===== config.mk =====
export PLATFORM = asap7
export DESIGN_NAME = ram_block_copier
export DESIGN_NICKNAME = d
export VERILOG_FILES = /design/src/rtl/ram_block_copier_pkg.sv /design/src/rtl/ram_block_copier_ptr.sv /design/src/rtl/ram_block_copier.sv
export SDC_FILE = /design/constraint.sdc
export NUM_CORES = 1
export LEC_CHECK = 0
export BUFFER_PORTS_ARGS = -buffer_cell BUFx4_ASAP7_75t_R
export CORE_MARGIN = 1
export CORE_UTILIZATION = 50
export CORNER = BC
export CTS_CLUSTER_DIAMETER = 30
export DETAILED_ROUTE_END_ITERATION = 8
export GPL_ROUTABILITY_DRIVEN = 0
export PLACE_DENSITY = 0.74
export SKIP_LAST_GASP = 1
export SYNTH_ARGS = -nofsm -noshare
export SYNTH_HDL_FRONTEND = slang
export SYNTH_HIERARCHICAL = 1
export SYNTH_MINIMUM_KEEP_SIZE = 0
export SYNTH_SLANG_ARGS = --single-unit
export TNS_END_PERCENT = 100

===== constraint.sdc =====
# times in ps, capacitances in fF
create_clock -name clk -period 590 [get_ports clk]
set_clock_uncertainty 15 [all_clocks]
set_input_delay 118 -clock clk [delete_from_list [all_inputs] [get_ports clk]]
set_output_delay 118 -clock clk [all_outputs]
set_load 0.5 [all_outputs]

===== src/rtl/ram_block_copier_pkg.sv =====
// ram_block_copier_pkg
//   Shared types and default sizes for the RAM16K block copier.
//   state_t    : copier FSM states (IDLE, READ, WRITE, DONE)
//   *_W_DEF    : default address / data / length widths
//   MAX_LEN    : largest legal block length (one full address space)
package ram_block_copier_pkg;

  localparam int ADDR_W_DEF = 14;
  localparam int DATA_W_DEF = 16;
  localparam int LEN_W_DEF  = 15;
  localparam int MAX_LEN    = 2 ** ADDR_W_DEF;

  typedef enum logic [1:0] {
    IDLE  = 2'd0,
    READ  = 2'd1,
    WRITE = 2'd2,
    DONE  = 2'd3
  } state_t;

endpackage


===== src/rtl/ram_block_copier_ptr.sv =====
// copier_ptr
//   Source/destination pointers and remaining-word counter of the copier.
//   Ports:
//     clk, rst    : clock, synchronous active-high reset
//     i_load      : capture i_src / i_dst / i_len (length clamped to 2^ADDR_W)
//     i_step      : advance both pointers (wrapping) and decrement the count
//     o_src_ptr   : current source address
//     o_dst_ptr   : current destination address
//     o_last      : the word being handled is the final one (count == 1)
module copier_ptr
  import ram_block_copier_pkg::*;
#(
  parameter int ADDR_W = ADDR_W_DEF,
  parameter int LEN_W  = LEN_W_DEF
) (
  input  logic              clk,
  input  logic              rst,
  input  logic              i_load,
  input  logic              i_step,
  input  logic [ADDR_W-1:0] i_src,
  input  logic [ADDR_W-1:0] i_dst,
  input  logic [LEN_W-1:0]  i_len,
  output logic [ADDR_W-1:0] o_src_ptr,
  output logic [ADDR_W-1:0] o_dst_ptr,
  output logic              o_last
);

  localparam logic [LEN_W-1:0] L_MAX_LEN = LEN_W'(1) << ADDR_W;

  logic [ADDR_W-1:0] r_src_ptr;
  logic [ADDR_W-1:0] r_dst_ptr;
  logic [LEN_W-1:0]  r_count;

  always_ff @(posedge clk) begin
    if (rst) begin
      r_src_ptr <= '0;
      r_dst_ptr <= '0;
      r_count   <= '0;
    end else if (i_load) begin
      r_src_ptr <= i_src;
      r_dst_ptr <= i_dst;
      r_count   <= (i_len > L_MAX_LEN) ? L_MAX_LEN : i_len;
    end else if (i_step) begin
      // Pointer width equals address width, so the increment wraps naturally.
      r_src_ptr <= r_src_ptr + ADDR_W'(1);
      r_dst_ptr <= r_dst_ptr + ADDR_W'(1);
      r_count   <= r_count - LEN_W'(1);
    end
  end

  assign o_src_ptr = r_src_ptr;
  assign o_dst_ptr = r_dst_ptr;
  assign o_last    = (r_count == LEN_W'(1));

endmodule


===== src/rtl/ram_block_copier.sv =====
// ram_block_copier
//   DMA engine that copies a block of words inside a RAM16K-style memory,
//   strictly ascending, two cycles per word (READ then WRITE).
//   Optional feature macro: RAM_BLOCK_COPIER_FILL_EN adds fill/pattern
//   inputs; a fill writes the pattern at one cycle per word with no reads.
//   Ports:
//     clk, rst        : clock, synchronous active-high reset
//     start           : request pulse, honoured only in IDLE
//     src, dst, len   : block source, destination and length (0..2^ADDR_W)
//     busy            : high while in READ or WRITE
//     done            : one-cycle completion pulse
//     mem_e/mem_w/mem_r/mem_addr/mem_din : memory control and write data
//     mem_dout        : memory read data (combinational on mem_addr)
//     fill, pattern   : (FILL_EN only) fill request and fill word
module ram_block_copier
  import ram_block_copier_pkg::*;
#(
  parameter int ADDR_W = ADDR_W_DEF,
  parameter int DATA_W = DATA_W_DEF,
  parameter int LEN_W  = LEN_W_DEF
) (
  input  logic              clk,
  input  logic              rst,
  input  logic              start,
  input  logic [ADDR_W-1:0] src,
  input  logic [ADDR_W-1:0] dst,
  input  logic [LEN_W-1:0]  len,
  output logic              busy,
  output logic              done,
  output logic              mem_e,
  output logic [ADDR_W-1:0] mem_addr,
  output logic              mem_w,
  output logic              mem_r,
  output logic [DATA_W-1:0] mem_din,
  input  logic [DATA_W-1:0] mem_dout
`ifdef RAM_BLOCK_COPIER_FILL_EN
  ,
  input  logic              fill,
  input  logic [DATA_W-1:0] pattern
`endif
);

  state_t            r_state;
  logic [DATA_W-1:0] r_buf;
  logic [ADDR_W-1:0] r_addr_hold;
  logic              r_fill;

  logic              w_load;
  logic              w_step;
  logic              w_last;
  logic              w_fill_req;
  logic [DATA_W-1:0] w_pattern;
  logic [ADDR_W-1:0] w_src_ptr;
  logic [ADDR_W-1:0] w_dst_ptr;

`ifdef RAM_BLOCK_COPIER_FILL_EN
  assign w_fill_req = fill;
  assign w_pattern  = pattern;
`else
  assign w_fill_req = 1'b0;
  assign w_pattern  = '0;
`endif

  assign w_load = (r_state == IDLE) && start && (len != '0);
  assign w_step = (r_state == WRITE);

  copier_ptr #(
    .ADDR_W (ADDR_W),
    .LEN_W  (LEN_W)
  ) u_ptr (
    .clk       (clk),
    .rst       (rst),
    .i_load    (w_load),
    .i_step    (w_step),
    .i_src     (src),
    .i_dst     (dst),
    .i_len     (len),
    .o_src_ptr (w_src_ptr),
    .o_dst_ptr (w_dst_ptr),
    .o_last    (w_last)
  );

  always_ff @(posedge clk) begin
    if (rst) begin
      r_state     <= IDLE;
      r_buf       <= '0;
      r_fill      <= 1'b0;
      r_addr_hold <= '0;
    end else begin
      case (r_state)
        IDLE: begin
          if (start) begin
            if (len == '0) begin
              r_state <= DONE;
            end else begin
              r_fill <= w_fill_req;
              // A fill preloads the word buffer with the pattern so the
              // WRITE state drives mem_din identically for copy and fill.
              if (w_fill_req) begin
                r_buf   <= w_pattern;
                r_state <= WRITE;
              end else begin
                r_state <= READ;
              end
            end
          end
        end
        READ: begin
          r_buf       <= mem_dout;
          r_addr_hold <= w_src_ptr;
          r_state     <= WRITE;
        end
        WRITE: begin
          r_addr_hold <= w_dst_ptr;
          if (w_last)      r_state <= DONE;
          else if (r_fill) r_state <= WRITE;
          else             r_state <= READ;
        end
        DONE:    r_state <= IDLE;
        default: r_state <= IDLE;
      endcase
    end
  end

  // Moore decode; mem_addr falls back to the last address driven so it
  // holds steady while idle.
  always_comb begin
    busy     = (r_state == READ) || (r_state == WRITE);
    done     = (r_state == DONE);
    mem_e    = busy;
    mem_r    = (r_state == READ);
    // Gate with rst so a write in flight on the reset edge never lands.
    mem_w    = (r_state == WRITE) && !rst;
    mem_din  = r_buf;
    mem_addr = r_addr_hold;
    if (r_state == READ)  mem_addr = w_src_ptr;
    if (r_state == WRITE) mem_addr = w_dst_ptr;
  end

endmodule

* Word level (Yosys, flattened, before mapping) *
Cells that the tools add are included.

storage, ports and cells
  flip-flop bits (word level) = 75
  input port bits = 62
  output and inout bits = 35
  logic and storage cells = 39

operators by class
  add/subtract/negate cells = 3
  $lt $le $gt $ge = 1
  equal/unequal tests = 5
  multiplexer cells = 14
  reduce and logical (&&, ||, !) cells = 10

operator list
  operator                                                number
  2-to-1 mux 14 bit                                       6
  2-to-1 mux 15 bit                                       3
  adder 14 x 1 -> 14 bit (second input constant)          2
  one-hot mux 14 bit (2 select lines)                     1
  equality test 15 x 1 -> 1 bit (second input constant)   1
  greater-than comparator 15 bit (second input constant)  1
  zero test 15 bit                                        1
  nonzero test 15 bit                                     1
  subtractor 15 x 1 -> 15 bit (second input constant)     1
  one-hot mux 2 bit (4 select lines)                      1
  2-to-1 mux 2 bit                                        3
  equality test 2 bit (second input constant)             2
  nonzero test 2 bit                                      2
  logical AND 1 bit                                       3
  equality test 2 x 1 -> 1 bit (second input constant)    1
  zero test 2 bit                                         1
  inequality test 2 bit (second input constant)           1
  zero test 1 bit                                         1
  logical OR 1 bit                                        1

* Logic depth before layout (Yosys ltp) *
Gate-level depths: netlist of the first run.

  depth in word-level cells = 4
  depth in mapped cells = 10
  depth with buffers taken out = 8

* Modules after synthesis *
The synthesis of the first run kept the hierarchy.

modules (own cells, without submodules)
  module            times used  cells each  area each (um^2)  seq. area each (um^2)
  copier_ptr        1           345         41.830            12.539
  ram_block_copier  1           218         25.632            9.331

* Least setup slack after synthesis of the first run *
OpenSTA, ideal clock, no wires.

  path kind = input to register
  from = input len[0]
  to = register u_ptr.r_count[8]
  setup time = 15.2 ps
  arrival = 318.9 ps
  data required time = 559.8 ps
  slack = 240.9 ps
  stages on the path = 9
  buffers on the path = 2
  cells stage by stage = OR4x1 OR5x1 OR5x1 AND3x1 INVx1 BUFx2 BUFx2 OA21x2 OA211x2

on the way
  word-level cells in the longest chain between the ends = 3
  elaborated cells between the ends (all ways) = 6
  those cells by class = order compare: 1; mux: 2; reduce/logical: 3

RTL lines
  element                                                         RTL line                    source
  from (decl)                                                     ram_block_copier.sv:27      input logic [LEN_W-1:0] len,
  nonzero test 15 bit (*)                                         ram_block_copier.sv:64      assign w_load = (r_state == IDLE) && start && (len != '0);
  logical AND 1 bit (*)                                           ram_block_copier.sv:64
  named net w_load                                                ram_block_copier.sv:48      logic w_load;
  2-to-1 mux 15 bit / nonzero test 2 bit (equally long branches)  --
  to (signal assigned)                                            ram_block_copier_ptr.sv:42  r_count <= (i_len > L_MAX_LEN) ? L_MAX_LEN : i_len;
  to (signal assigned)                                            ram_block_copier_ptr.sv:47  r_count <= r_count - LEN_W'(1);
  to (decl)                                                       ram_block_copier_ptr.sv:32  logic [LEN_W-1:0] r_count;

Mark *: on every way through the listed nets, which the timed path passes. The rest lies on a longest branch.
A chain may end at the register's enable or synchronous reset.

* Worst setup path after layout of the first run *
  from = register r_state[1]
  to = output mem_addr[12]

on the way
  elaborated cells between the ends (all ways) = 4
  those cells by class = eq/ne: 2; mux: 2

RTL lines
  element                 RTL line                 source
  from (decl)             ram_block_copier.sv:43   state_t r_state;
  from (signal assigned)  ram_block_copier.sv:85   r_state <= IDLE;
  from (signal assigned)  ram_block_copier.sv:94   r_state <= DONE;
  from (signal assigned)  ram_block_copier.sv:101  r_state <= WRITE;
  equality test 2 bit     --
  named net w_step        ram_block_copier.sv:49   logic w_step;
  2-to-1 mux 14 bit       ram_block_copier.sv:137  if (r_state == WRITE) mem_addr = w_dst_ptr;
  to (decl)               ram_block_copier.sv:31   output logic [ADDR_W-1:0] mem_addr,

The timed path passes the listed nets, and every way through them passes these cells.

==> summary.md, run 1 <==
| Metric | Value |
|---|---|
| Cts-stage hold buffer count | `0` |
| Comb pwr share | `30.1%` |
| Post-synth ARST share | `0%` |
| CP Data Arrival Time | `321 ps` |
| Leakage power of the design | `50.8 nW` |
| Largest net degree at the start of global routing | `58` |
| Initial Utilization | `51.5%` |
| Die Span X | `13.6 um` |
| PortBufs | `96` |
| Critical Path Fanout Max | `32` |
| Yosys cell types | `37` |
| RR Startpoint | `r_state[1]$_SDFFE_PP0P_` |
| Clock network power share | `24.7%` |
| Global-route wire length before repair | `2.37 mm` |
| Die footprint | `185 um^2` |
| Slew HR | `38.0%` |
| Crit path cell chain | `INVx2, AND2x2, AO221x2, BUFx4` |
| Critical-path top delay cell | `DFFHQNx1` |
| Outcome | `finished clean` |
| Power, Total | `0.520 mW` |
| Drt initial violations | `166` |
| Commonest non-fill, non-tap cell in the layout | `BUFx4` |
| Routed Antenna Nets | `0` |
| Syn_area_per_cell | `0.120 um^2` |
| Ratio of cells with drive above 1 in the final layout | `40.5%` |
| Unrepaired setup endpoints after global routing | `no` |
| TritonRoute pass-1 iters | `4` |
| Total CTS buffers | `9` |
| Number of I/O pins | `97` |
| FMAX | `2.20 GHz` |
| CTS Buffer Depth | `2` |
| Crit path required time | `457 ps` |
| Synth top area cells | `DFFHQNx1 32%, OR3x1 6.2%, AND2x2 6.1%` |
| Crit path max-delay family | `flip-flops` |
| Hold Crit Start | `u_ptr/o_dst_ptr[12]$_SDFFE_PP0P_` |
| Post-Syn Instances | `563` |
| Routed len/inst | `2.05 um` |
| Clock sinks | `75` |
| Sequential fraction of the synthesis area | `32.4%` |
| Seq pwr share | `45.2%` |
| Most used DFF post-synth | `DFFHQNx1` |
| Most frequent cells in the layout | `105 x BUFx4, 74 x DFFHQNx1, 55 x INVx1` |
| GRT overflow | `0` |
| Netlist Area Pre-Place | `67.5 um^2` |
| Core area | `131 um^2` |
| Slew Limit Fails | `0` |
| Clk Latency, worst-skew pair | `48 ps` |
| Power density over the cells | `6610 nW/um^2` |
| R2r setup slk | `201 ps` |
| CTS tree | `built` |
| Top-area cell type share of the netlist area | `32.4%` |
| Area Overhead vs Synth | `16.6%` |
| Core Rows | `42` |
| ANT cells | `0` |
| Total Neg Setup Slack | `0 ps` |
| Vias | `5350` |
| Min Tclk post-route | `454 ps` |
| Max H-tree Level | `3` |
| Crit end category | `output port` |
| Synth area leader | `DFFHQNx1` |
| Fin. Hold Viols | `0` |
| Worst Hold Endpoint | `u_ptr/o_dst_ptr[12]$_SDFFE_PP0P_` |
| Final setup vio count | `0` |
| Maximum vdd drop | `1.94 mV` |
| Max stage delay on crit path | `83 ps` |
| DRC errors left | `0` |
| FF+latch count, synth | `75` |
| CTS resizes | `0` |
| Mapped Nets | `625` |
| CTS clock-pin slew for the worst setup and hold paths | `19 ps` |
| Max-cap viol count | `0` |
| Die Y | `13.6 um` |
| Fillers | `714` |
| Hold Path Class | `reg -> reg` |
| R2R cell count | `6` |
| Post-CTS Setup Inserts | `0` |
| Reg area | `21.9 um^2` |
| Reg-to-Reg End | `u_ptr/o_src_ptr[8]$_SDFFE_PP0P_` |
| Worst Path Class, Setup | `reg -> out` |
| Setup crit start kind | `register` |
| Sw frac | `29.5%` |
| Total Wirelength | `1.48 mm` |
| Nets | `696` |
| Final Cycle Share | `77.0%` |
| Int Pwr | `0.367 mW` |
| Vias per inst | `7.40` |
| Switch Pwr | `0.153 mW` |
| Root Buffer | `BUFx4` |
| Number of global-route vias before repair | `4997` |
| Final HPWL from detailed placement | `1.07 mm` |
| Multi-input logic area | `40.0 um^2` |
| Worst path buffer plus inverter count | `2` |
| Synthesis Warnings | `33` |
| Slew @ Worst Pin | `198 ps` |
| GRT Overall Usage | `10.0%` |
| Cell depth of the worst min-delay path | `2` |
## area by class of cell
class,instances,area share [%]
Inverter,57,3.21
Multi-Input combinational cell,391,50.9
Clock buffer,13,1.74
Tap cell,84,3.11
Clock inverter,3,0.334
Sequential cell,75,27.8
Timing Repair Buffer,100,12.9
## routing by layer
layer	global-route usage [%]	up-vias	wire [um]
M1	-	2112	-
M3	19.0	364	694
M2	23.6	2823	574
M5	2.86	0	44
M7	0	-	0
M6	0	0	0
M4	3.39	51	165
## through the flow
| stage | cell area (um^2) | cells | util, % | hold slack (ps) | setup WS (ps) |
|---|---|---|---|---|---|
| floorplan | 67.5 | 563 | - | 31.9 | 241 |
| global placement | 77.0 | 707 | 58.8 | 33.6 | 178 |
| detailed placement | 77.0 | 707 | 58.8 | 34.2 | 173 |
| CTS | 78.6 | 723 | 60.0 | 34.4 | 138 |
| global route | 78.6 | 723 | 60.0 | 36.4 | 121 |
| finish | 78.6 | 723 | 60.0 | 34.3 | 136 |
## worst max-delay path by stage
stage,from,to,cells after the start
after detailed placement,len[0],u_ptr/r_count[8]$_SDFFE_PP0P_,9
after global routing,r_state[1]$_SDFFE_PP0P_,mem_addr[12],4
after global placement,len[0],u_ptr/r_count[8]$_SDFFE_PP0P_,9
after floorplan,len[0],u_ptr/r_count[8]$_SDFFE_PP0P_,9
final,r_state[1]$_SDFFE_PP0P_,mem_addr[12],4
after CTS,r_state[1]$_SDFFE_PP0P_,mem_addr[12],4
## power by group through the flow
stage               registers [mW]  logic, mW  clock network [mW]
global placement             0.241      0.154                   0
floorplan                    0.236      0.120                   0
CTS                          0.235      0.156               0.129
finish                       0.235      0.156               0.128
detailed placement           0.242      0.156                   0
global route                 0.236      0.163               0.136
## synthesized netlist by cell type (5+ instances only)
| master | count |
|---|---|
| INVx1 | 55 |
| AND3x1 | 37 |
| OR2x2 | 21 |
| AND2x2 | 47 |
| XNOR2x2 | 15 |
| NOR2x1 | 35 |
| OR4x1 | 15 |
| AO22x1 | 5 |
| AO32x1 | 6 |
| BUFx2 | 32 |
| OR3x1 | 48 |
| AND5x1 | 8 |
| AOI21x1 | 13 |
| DFFHQNx1 | 75 |
| NAND2x1 | 21 |
| AO21x1 | 35 |
| AND4x1 | 11 |
| OA21x2 | 10 |
| BUFx3 | 7 |
| OA211x2 | 30 |
## worst register-to-register path, delay by kind of cell (launching register included)
family / cells / stage delay, ps
DFF: 1 / 79
and+or+nand+nor: 2 / 118
AOI/OAI and AO/OA: 2 / 53
buffers and inverters: 2 / 123
## cells by family after synthesis
group | Yosys count | share of synthesized area (%)
and+or+nand+nor | 256 | 34.9
AOI/OAI and AO/OA | 118 | 20.3
buffers and inverters | 97 | 8.28
DFF | 75 | 32.4
xor gates and xnor gates | 17 | 4.04
## registers in the layout, summed over array words and instances, names as in the netlist
| register | flops |
|---|---|
| u_ptr/o_src_ptr | 14 |
| u_ptr/r_count | 15 |
| mem_din | 16 |
| r_state | 2 |
| u_ptr/o_dst_ptr | 14 |
| r_addr_hold | 14 |
Note: power is estimated with default switching activity, not from simulation.
==> inputs of run 2 (changes only) <==
==> constraint.sdc (replaced) <==
# times in ps, capacitances in fF
create_clock -name clk -period 460 [get_ports clk]
set_clock_uncertainty 15 [all_clocks]
set_input_delay 92 -clock clk [delete_from_list [all_inputs] [get_ports clk]]
set_output_delay 92 -clock clk [all_outputs]
set_load 0.5 [all_outputs]
==> run 2 against run 1 <==
Compared with the run above: final cell count is 0.55% higher; sequential share of layout area fell by 0.45 points; core utilization increased by 0.98 points; critical path depth is 1 higher; count of clock-buffer cells in the layout stayed put; combinational power up 31%; via count grew 1.6%; largest power group unchanged.
==> summary.md, run 2 (synthesis results as in run 1) <==
| Metric | Value |
|---|---|
| Routed Antenna Nets | `0 (unchanged)` |
| Total Neg Setup Slack | `0 ps (unchanged)` |
| Unrepaired setup endpoints after global routing | `no` |
| Area Overhead vs Synth | `18.5%` |
| RR Startpoint | `r_state[1]$_SDFFE_PP0P_` |
| Placed cell area | `77.4 um^2 (+0.45%)` |
| Total CTS buffers | `9 (unchanged)` |
| Setup crit start kind | `register` |
| Crit path required time | `353 ps (-104 ps)` |
| GRT overflow | `0 (unchanged)` |
| Number of I/O pins | `97 (unchanged)` |
| Max-cap viol count | `0 (unchanged)` |
| CTS clock-pin slew for the worst setup and hold paths | `19 ps (about the same)` |
| Hold Path Class | `reg -> reg` |
| Clk Latency, worst-skew pair | `48 ps (about the same)` |
| Critical Path Fanout Max | `21 (-34%)` |
| CTS tree | `built` |
| Min Tclk post-route | `367 ps` |
| Cell total after placement | `711 (+0.57%)` |
| GR Layer Usage M2 | `22.7% (-0.97 points)` |
| Die Y | `13.6 um (unchanged)` |
| Initial Utilization | `51.5% (unchanged)` |
| Nets | `700 (+0.57%)` |
| Final Cycle Share | `79.8%` |
| Cts-stage hold buffer count | `0 (unchanged)` |
| PortBufs | `96 (unchanged)` |
| Core Rows | `42 (unchanged)` |
| Number of global-route vias before repair | `5068 (+1.4%)` |
| Max H-tree Level | `3 (unchanged)` |
| Largest net degree at the start of global routing | `58 (unchanged)` |
| R2R cell count | `6 (unchanged)` |
| Outcome | `finished clean` |
| Die Span X | `13.6 um (unchanged)` |
| Final WS setup | `93.1 ps (-42.7 ps)` |
| Crit end category | `output port` |
| Reg-to-Reg End | `u_ptr/o_src_ptr[8]$_SDFFE_PP0P_` |
| Clock sinks | `75 (unchanged)` |
| Final hold slack | `34.6 ps (+0.292 ps)` |
| CTS resizes | `0 (unchanged)` |
| Power density over the cells | `9250 nW/um^2 (+40%)` |
| CTS Buffer Depth | `2 (unchanged)` |
| Commonest non-fill, non-tap cell in the layout | `BUFx4` |
| Core area | `131 um^2 (unchanged)` |
| TritonRoute pass-1 iters | `4 (unchanged)` |
| Most frequent cells in the layout | `105 x BUFx4, 74 x DFFHQNx1, 55 x INVx1` |
| M4 Usage GRT | `2.86% (-0.52 points)` |
| FMAX | `2.73 GHz` |
| Maximum vdd drop | `3.24 mV (+66%)` |
| CP Data Arrival Time | `260 ps (-61 ps)` |
| Global-route wire length before repair | `2.37 mm (+0.25%)` |
| Worst setup endpoint | `mem_addr[12]` |
| ANT cells | `0 (unchanged)` |
| Worst setup path startpoint | `r_state[0]$_SDFFE_PP0P_` |
| Slew HR | `58.1% (+20 points)` |
| Ratio of cells with drive above 1 in the final layout | `40.9% (+0.37 points)` |
| Final instance area | `79.9 um^2 (+1.6%)` |
| Slew Limit Fails | `0 (unchanged)` |
| Slew @ Worst Pin | `134 ps (-64.4 ps)` |
| GRT Overall Usage | `10.0% (+0.041 points)` |
| Total Wirelength | `1.52 mm (+2.6%)` |
| M3 GRT Util | `20.2% (+1.1 points)` |
| Grt peak-use layer | `M2` |
| Final HPWL from detailed placement | `1.09 mm (+1.9%)` |
| Fillers | `684 (-4.2%)` |
| Root Buffer | `BUFx4` |
| Final setup vio count | `0 (unchanged)` |
| Fin cells | `727 (+0.55%)` |
| Setup Slack @ Placement | `69.2 ps (-104 ps)` |
| Post-CTS Setup Inserts | `0 (unchanged)` |
| Vias per inst | `7.48 (+1.1%)` |
| Worst Path Class, Setup | `reg -> out` |
| DRC errors left | `0 (unchanged)` |
| Fin util | `61.0% (+0.98 points)` |
| Fin. Hold Viols | `0 (unchanged)` |
| Routed len/inst | `2.09 um (+2.0%)` |
| R2r setup slk | `142 ps (-59 ps)` |
| Vias | `5437 (+1.6%)` |
| Max reg flops | `16 (unchanged)` |
| Die footprint | `185 um^2 (unchanged)` |
| Power, Total | `0.739 mW (+42%)` |
| Leakage power of the design | `52.2 nW (+2.8%)` |
| Drt initial violations | `145 (-13%)` |
## run 2: changes by cell type in the layout (fill, tap and decap cells not counted), sizes merged
cell	before	now
BUF	113	117
## run 2: area by class of cell
class / count / area (um^2) / share of cell area (%)
multi-input cells: 391 / 40.0 / 50.1
flip-flops and latches: 75 / 21.9 / 27.4
repair buffers: 104 / 10.5 / 13.1
inverters: 57 / 2.52 / 3.16
well taps: 84 / 2.45 / 3.06
clock buffers: 13 / 2.35 / 2.94
clock inverters: 3 / 0.219 / 0.274
## run 2: how the worst min path moves through the flow
| stage | cells past startpoint | end | slack [ps] | start |
|---|---|---|---|---|
| after detailed placement | 2 | u_ptr/o_dst_ptr[12]$_SDFFE_PP0P_ | 34 | u_ptr/o_dst_ptr[12]$_SDFFE_PP0P_ |
| final | 2 | u_ptr/o_dst_ptr[12]$_SDFFE_PP0P_ | 35 | u_ptr/o_dst_ptr[12]$_SDFFE_PP0P_ |
| after CTS | 2 | u_ptr/o_dst_ptr[12]$_SDFFE_PP0P_ | 34 | u_ptr/o_dst_ptr[12]$_SDFFE_PP0P_ |
| after floorplan | 2 | u_ptr/o_dst_ptr[12]$_SDFFE_PP0P_ | 32 | u_ptr/o_dst_ptr[12]$_SDFFE_PP0P_ |
| after global placement | 2 | u_ptr/o_dst_ptr[12]$_SDFFE_PP0P_ | 33 | u_ptr/o_dst_ptr[12]$_SDFFE_PP0P_ |
| after global routing | 2 | u_ptr/o_dst_ptr[12]$_SDFFE_PP0P_ | 37 | u_ptr/o_dst_ptr[12]$_SDFFE_PP0P_ |
## run 2: power breakdown
part / internal (mW) / switching [mW]
combinational: 0.120 / 0.0842
clock: 0.142 / 0.0951
sequential: 0.275 / 0.0226
## run 2: metal layers
metal | routed length [um] | vias up
M1 | - | 2120
M4 | 160 | 60
M7 | 0 | -
M3 | 716 | 370
M2 | 586 | 2887
M5 | 54 | 0
M6 | 0 | 0
## run 2: worst max-delay path, stage by stage, from the launching register on
cell and delay [ps]:
DFFHQNx2 71, BUFx3 41, XOR2x2 37, NOR2x1 9
AO221x2 28, BUFx4 20
==> inputs of run 3 (changes only) <==
--- a/config.mk
+++ b/config.mk
@@ -5,6 +5,7 @@
 export SDC_FILE = /design/constraint.sdc
 export NUM_CORES = 1
 export LEC_CHECK = 0
+export ABC_AREA = 1
 export BUFFER_PORTS_ARGS = -buffer_cell BUFx4_ASAP7_75t_R
 export CORE_MARGIN = 1
 export CORE_UTILIZATION = 50
==> constraint.sdc (replaced) <==
# times in ps, capacitances in fF
create_clock -name clk -period 380 [get_ports clk]
set_clock_uncertainty 15 [all_clocks]
set_input_delay 76 -clock clk [delete_from_list [all_inputs] [get_ports clk]]
set_output_delay 76 -clock clk [all_outputs]
set_load 0.5 [all_outputs]
==> run 3 against run 2 <==
Compared with the run above: wire length shrank 7.0%; register-to-register slack got worse by 40 ps; setup slack worse by 50 ps; largest power group unchanged.
==> summary.md, run 3 <==
| Metric | Value |
|---|---|
| Outcome | `finished clean` |
| CTS resizes | `0 (unchanged)` |
| Unrepaired setup endpoints after global routing | `no` |
| Fin. Hold Viols | `0 (unchanged)` |
| CTS Buffer Depth | `2 (unchanged)` |
| Clk Latency, worst-skew pair | `48 ps (about the same)` |
| Seq pwr share | `40.3% (about the same)` |
| R2r setup slk | `102 ps (-40 ps)` |
| Sequential fraction of the synthesis area | `30.5% (-2.0 points)` |
| Clock sinks | `75 (unchanged)` |
| Synth area leader | `DFFHQNx1` |
| Reg-to-Reg End | `u_ptr/o_src_ptr[9]$_SDFFE_PP0P_` |
| Fin util | `59.9% (-1.1 points)` |
| CTS tree | `built` |
| M2 wire length | `539 um (-8.0%)` |
| Most frequent cells in the layout | `108 x INVx1, 105 x BUFx4, 75 x DFFHQNx1` |
| CP Data Arrival Time | `246 ps (-14 ps)` |
| Min Tclk post-route | `337 ps` |
| Final Cycle Share | `88.6%` |
| CTS clock-pin slew for the worst setup and hold paths | `19 ps (about the same)` |
| M4 WL | `93 um (-42%)` |
| Max reg flops | `16 (unchanged)` |
| PortBufs | `96 (unchanged)` |
| FF+latch count, synth | `75 (unchanged)` |
| Die Span X | `14.0 um (+2.7%)` |
| Initial Utilization | `50.6% (-0.84 points)` |
| GRT Overall Usage | `9.25% (-0.79 points)` |
| Synth top area cells | `DFFHQNx1 30%, NAND2x1 8.3%, INVx1 6.6%` |
| Core area | `142 um^2 (+8.2%)` |
| Netlist Area Pre-Place | `71.8 um^2 (+6.4%)` |
| Hold Path Class | `in -> reg` |
| Ratio of cells with drive above 1 in the final layout | `35.9% (-5.0 points)` |
| Cell depth of the worst min-delay path | `3 (+1)` |
| Crit path max-delay family | `simple AND/OR/NAND/NOR gates` |
| Most used DFF post-synth | `DFFHQNx1` |
| Critical Path Fanout Max | `15 (-29%)` |
| Post-CTS Setup Inserts | `0 (unchanged)` |
| Slew HR | `66.9% (+8.8 points)` |
| Syn_area_per_cell | `0.120 um^2 (about the same)` |
| Core Rows | `44 (+4.8%)` |
| Slew @ Worst Pin | `106 ps (-28.2 ps)` |
| Power density over the cells | `10700 nW/um^2 (+15%)` |
| Mapped Nets | `661 (+5.8%)` |
| Clock network power share | `28.1% (-3.9 points)` |
| Top-area cell type share of the netlist area | `30.5% (-2.0 points)` |
| WL M3 | `708 um (-1.1%)` |
| Synthesis Warnings | `33 (unchanged)` |
| Area Overhead vs Synth | `18.3%` |
| Post-Syn Instances | `599 (+6.4%)` |
| Routed len/inst | `1.80 um (-14%)` |
| Crit-path most repeated cell | `NAND2x1` |
| Leakage power of the design | `53.4 nW (+2.1%)` |
| GRT overflow | `0 (unchanged)` |
| Global-route wire length before repair | `2.33 mm (-1.8%)` |
| Nets | `751 (+7.3%)` |
| Sw frac | `32.7% (+5.4 points)` |
| Total Wirelength | `1.41 mm (-7.0%)` |
| Top-count cell post-synth | `INVx1` |
| RR Startpoint | `r_state[0]$_SDFFE_PP0P_` |
| Vias | `5065 (-6.8%)` |
| Max stage delay on crit path | `57 ps (-15 ps)` |
| Int Pwr | `0.609 mW (+13%)` |
| Switch Pwr | `0.296 mW (+47%)` |
| Vias per inst | `6.48 (-13%)` |
| Largest net degree at the start of global routing | `48 (-17%)` |
| Commonest non-fill, non-tap cell in the layout | `INVx1` |
| Routed Antenna Nets | `0 (unchanged)` |
| Cts-stage hold buffer count | `0 (unchanged)` |
| Hold Crit Start | `dst[9]` |
| Max H-tree Level | `3 (unchanged)` |
| Worst path buffer plus inverter count | `2 (unchanged)` |
| TritonRoute pass-1 iters | `4 (unchanged)` |
| Number of global-route vias before repair | `5014 (-1.1%)` |
| Worst Hold Endpoint | `u_ptr/o_dst_ptr[9]$_SDFFE_PP0P_` |
| Total Neg Setup Slack | `0 ps (unchanged)` |
| ANT cells | `0 (unchanged)` |
| Die footprint | `195 um^2 (+5.5%)` |
| Die Y | `14.0 um (+2.7%)` |
| Post-synth ARST share | `0% (unchanged)` |
| Crit path cell chain | `INVx1, NOR2x1, NOR2x2, NAND2x1, NAND2x1, BUFx4` |
| Max-cap viol count | `0 (unchanged)` |
| Setup crit start kind | `register` |
| Critical-path top delay cell | `DFFHQNx1` |
| Final setup vio count | `0 (unchanged)` |
| R2R cell count | `7 (+1)` |
| FMAX | `2.97 GHz` |
| Number of I/O pins | `97 (unchanged)` |
| Yosys cell types | `34 (-8.1%)` |
| Critical Path Stages | `6 (+1)` |
| Maximum vdd drop | `2.82 mV (-13%)` |
| DRC errors left | `0 (unchanged)` |
| Most instantiated cells after synthesis | `108 x INVx1, 75 x DFFHQNx1, 68 x NAND2x1` |
| Worst Path Class, Setup | `reg -> out` |
| Total CTS buffers | `9 (unchanged)` |
| Drt initial violations | `91 (-37%)` |
| Crit end category | `output port` |
| Comb pwr share | `31.6% (+4.0 points)` |
| Slew Limit Fails | `0 (unchanged)` |
| Root Buffer | `BUFx4` |
| Final HPWL from detailed placement | `1.11 mm (+1.6%)` |
| Crit path required time | `289 ps (-64 ps)` |
## run 3: worst max-delay path by stage
stage               slack, ps               startpoint                         endpoint
CTS                        43  r_state[1]$_SDFFE_PP0P_                     mem_addr[13]
floorplan                 123                  len[10]  u_ptr/o_dst_ptr[1]$_SDFFE_PP0P_
global placement           83                  len[10]  u_ptr/o_src_ptr[9]$_SDFFE_PP0P_
global route               29  r_state[1]$_SDFFE_PP0P_                     mem_addr[13]
finish                     43  r_state[1]$_SDFFE_PP0P_                     mem_addr[13]
detailed placement         79                   len[6]  u_ptr/o_src_ptr[9]$_SDFFE_PP0P_
## run 3: stage by stage
| stage | cells | worst slack, ps | power [mW] | hold WS, ps | instance area [um^2] |
|---|---|---|---|---|---|
| final | 782 | 43.3 | 0.906 | 31.1 | 84.9 |
| after detailed placement | 766 | 78.7 | 0.663 | 32.9 | 82.7 |
| after floorplan | 599 | 123 | 0.599 | 30.6 | 71.8 |
| after CTS | 782 | 42.7 | 0.911 | 29.1 | 84.9 |
| after global placement | 766 | 83.2 | 0.661 | 32.5 | 82.7 |
| after global routing | 782 | 29.2 | 0.934 | 28.1 | 84.9 |
## run 3: per-layer routing
layer  track usage (%)  part of all wire, %  vias to the layer above
M1                   -                    -                     2092
M3                19.2                   50                      243
M6                   0                    0                        0
M4                2.37                  6.6                       78
M2                19.6                   38                     2652
M5                3.56                  5.0                        0
M7                   0                    0                        -
## run 3: power by group through the flow
stage | clock network (mW) | registers [mW] | logic (mW)
after floorplan | 0 | 0.373 | 0.227
after global placement | 0 | 0.376 | 0.285
after detailed placement | 0 | 0.376 | 0.287
after CTS | 0.258 | 0.365 | 0.288
after global routing | 0.267 | 0.367 | 0.300
final | 0.254 | 0.365 | 0.286
## run 3: area by class of cell
class | count | area (um^2)
inverter | 114 | 5.18
sequential | 75 | 21.9
fill | 780 | 56.8
clock buffer | 13 | 1.94
timing repair buffer | 107 | 10.9
tap | 88 | 2.57
multi-input combinational | 382 | 42.2
clock inverter | 3 | 0.277
## run 3: logic make-up after synthesis
family                 Yosys count  synth area share, %
AND/OR/NAND/NOR                204                 30.0
AO/OA/AOI/OAI                  167                 26.4
buffers and inverters          142                 10.7
flip-flops                      75                 30.5
XOR/XNOR                        11                 2.48
## run 3: worst register-to-register path, delay by kind of cell, from the launching register on
kind,cells,stage delay [ps]
buffers and inverters,3,92
AOI/OAI and AO/OA,2,46
and+or+nand+nor,2,62
DFF,1,60
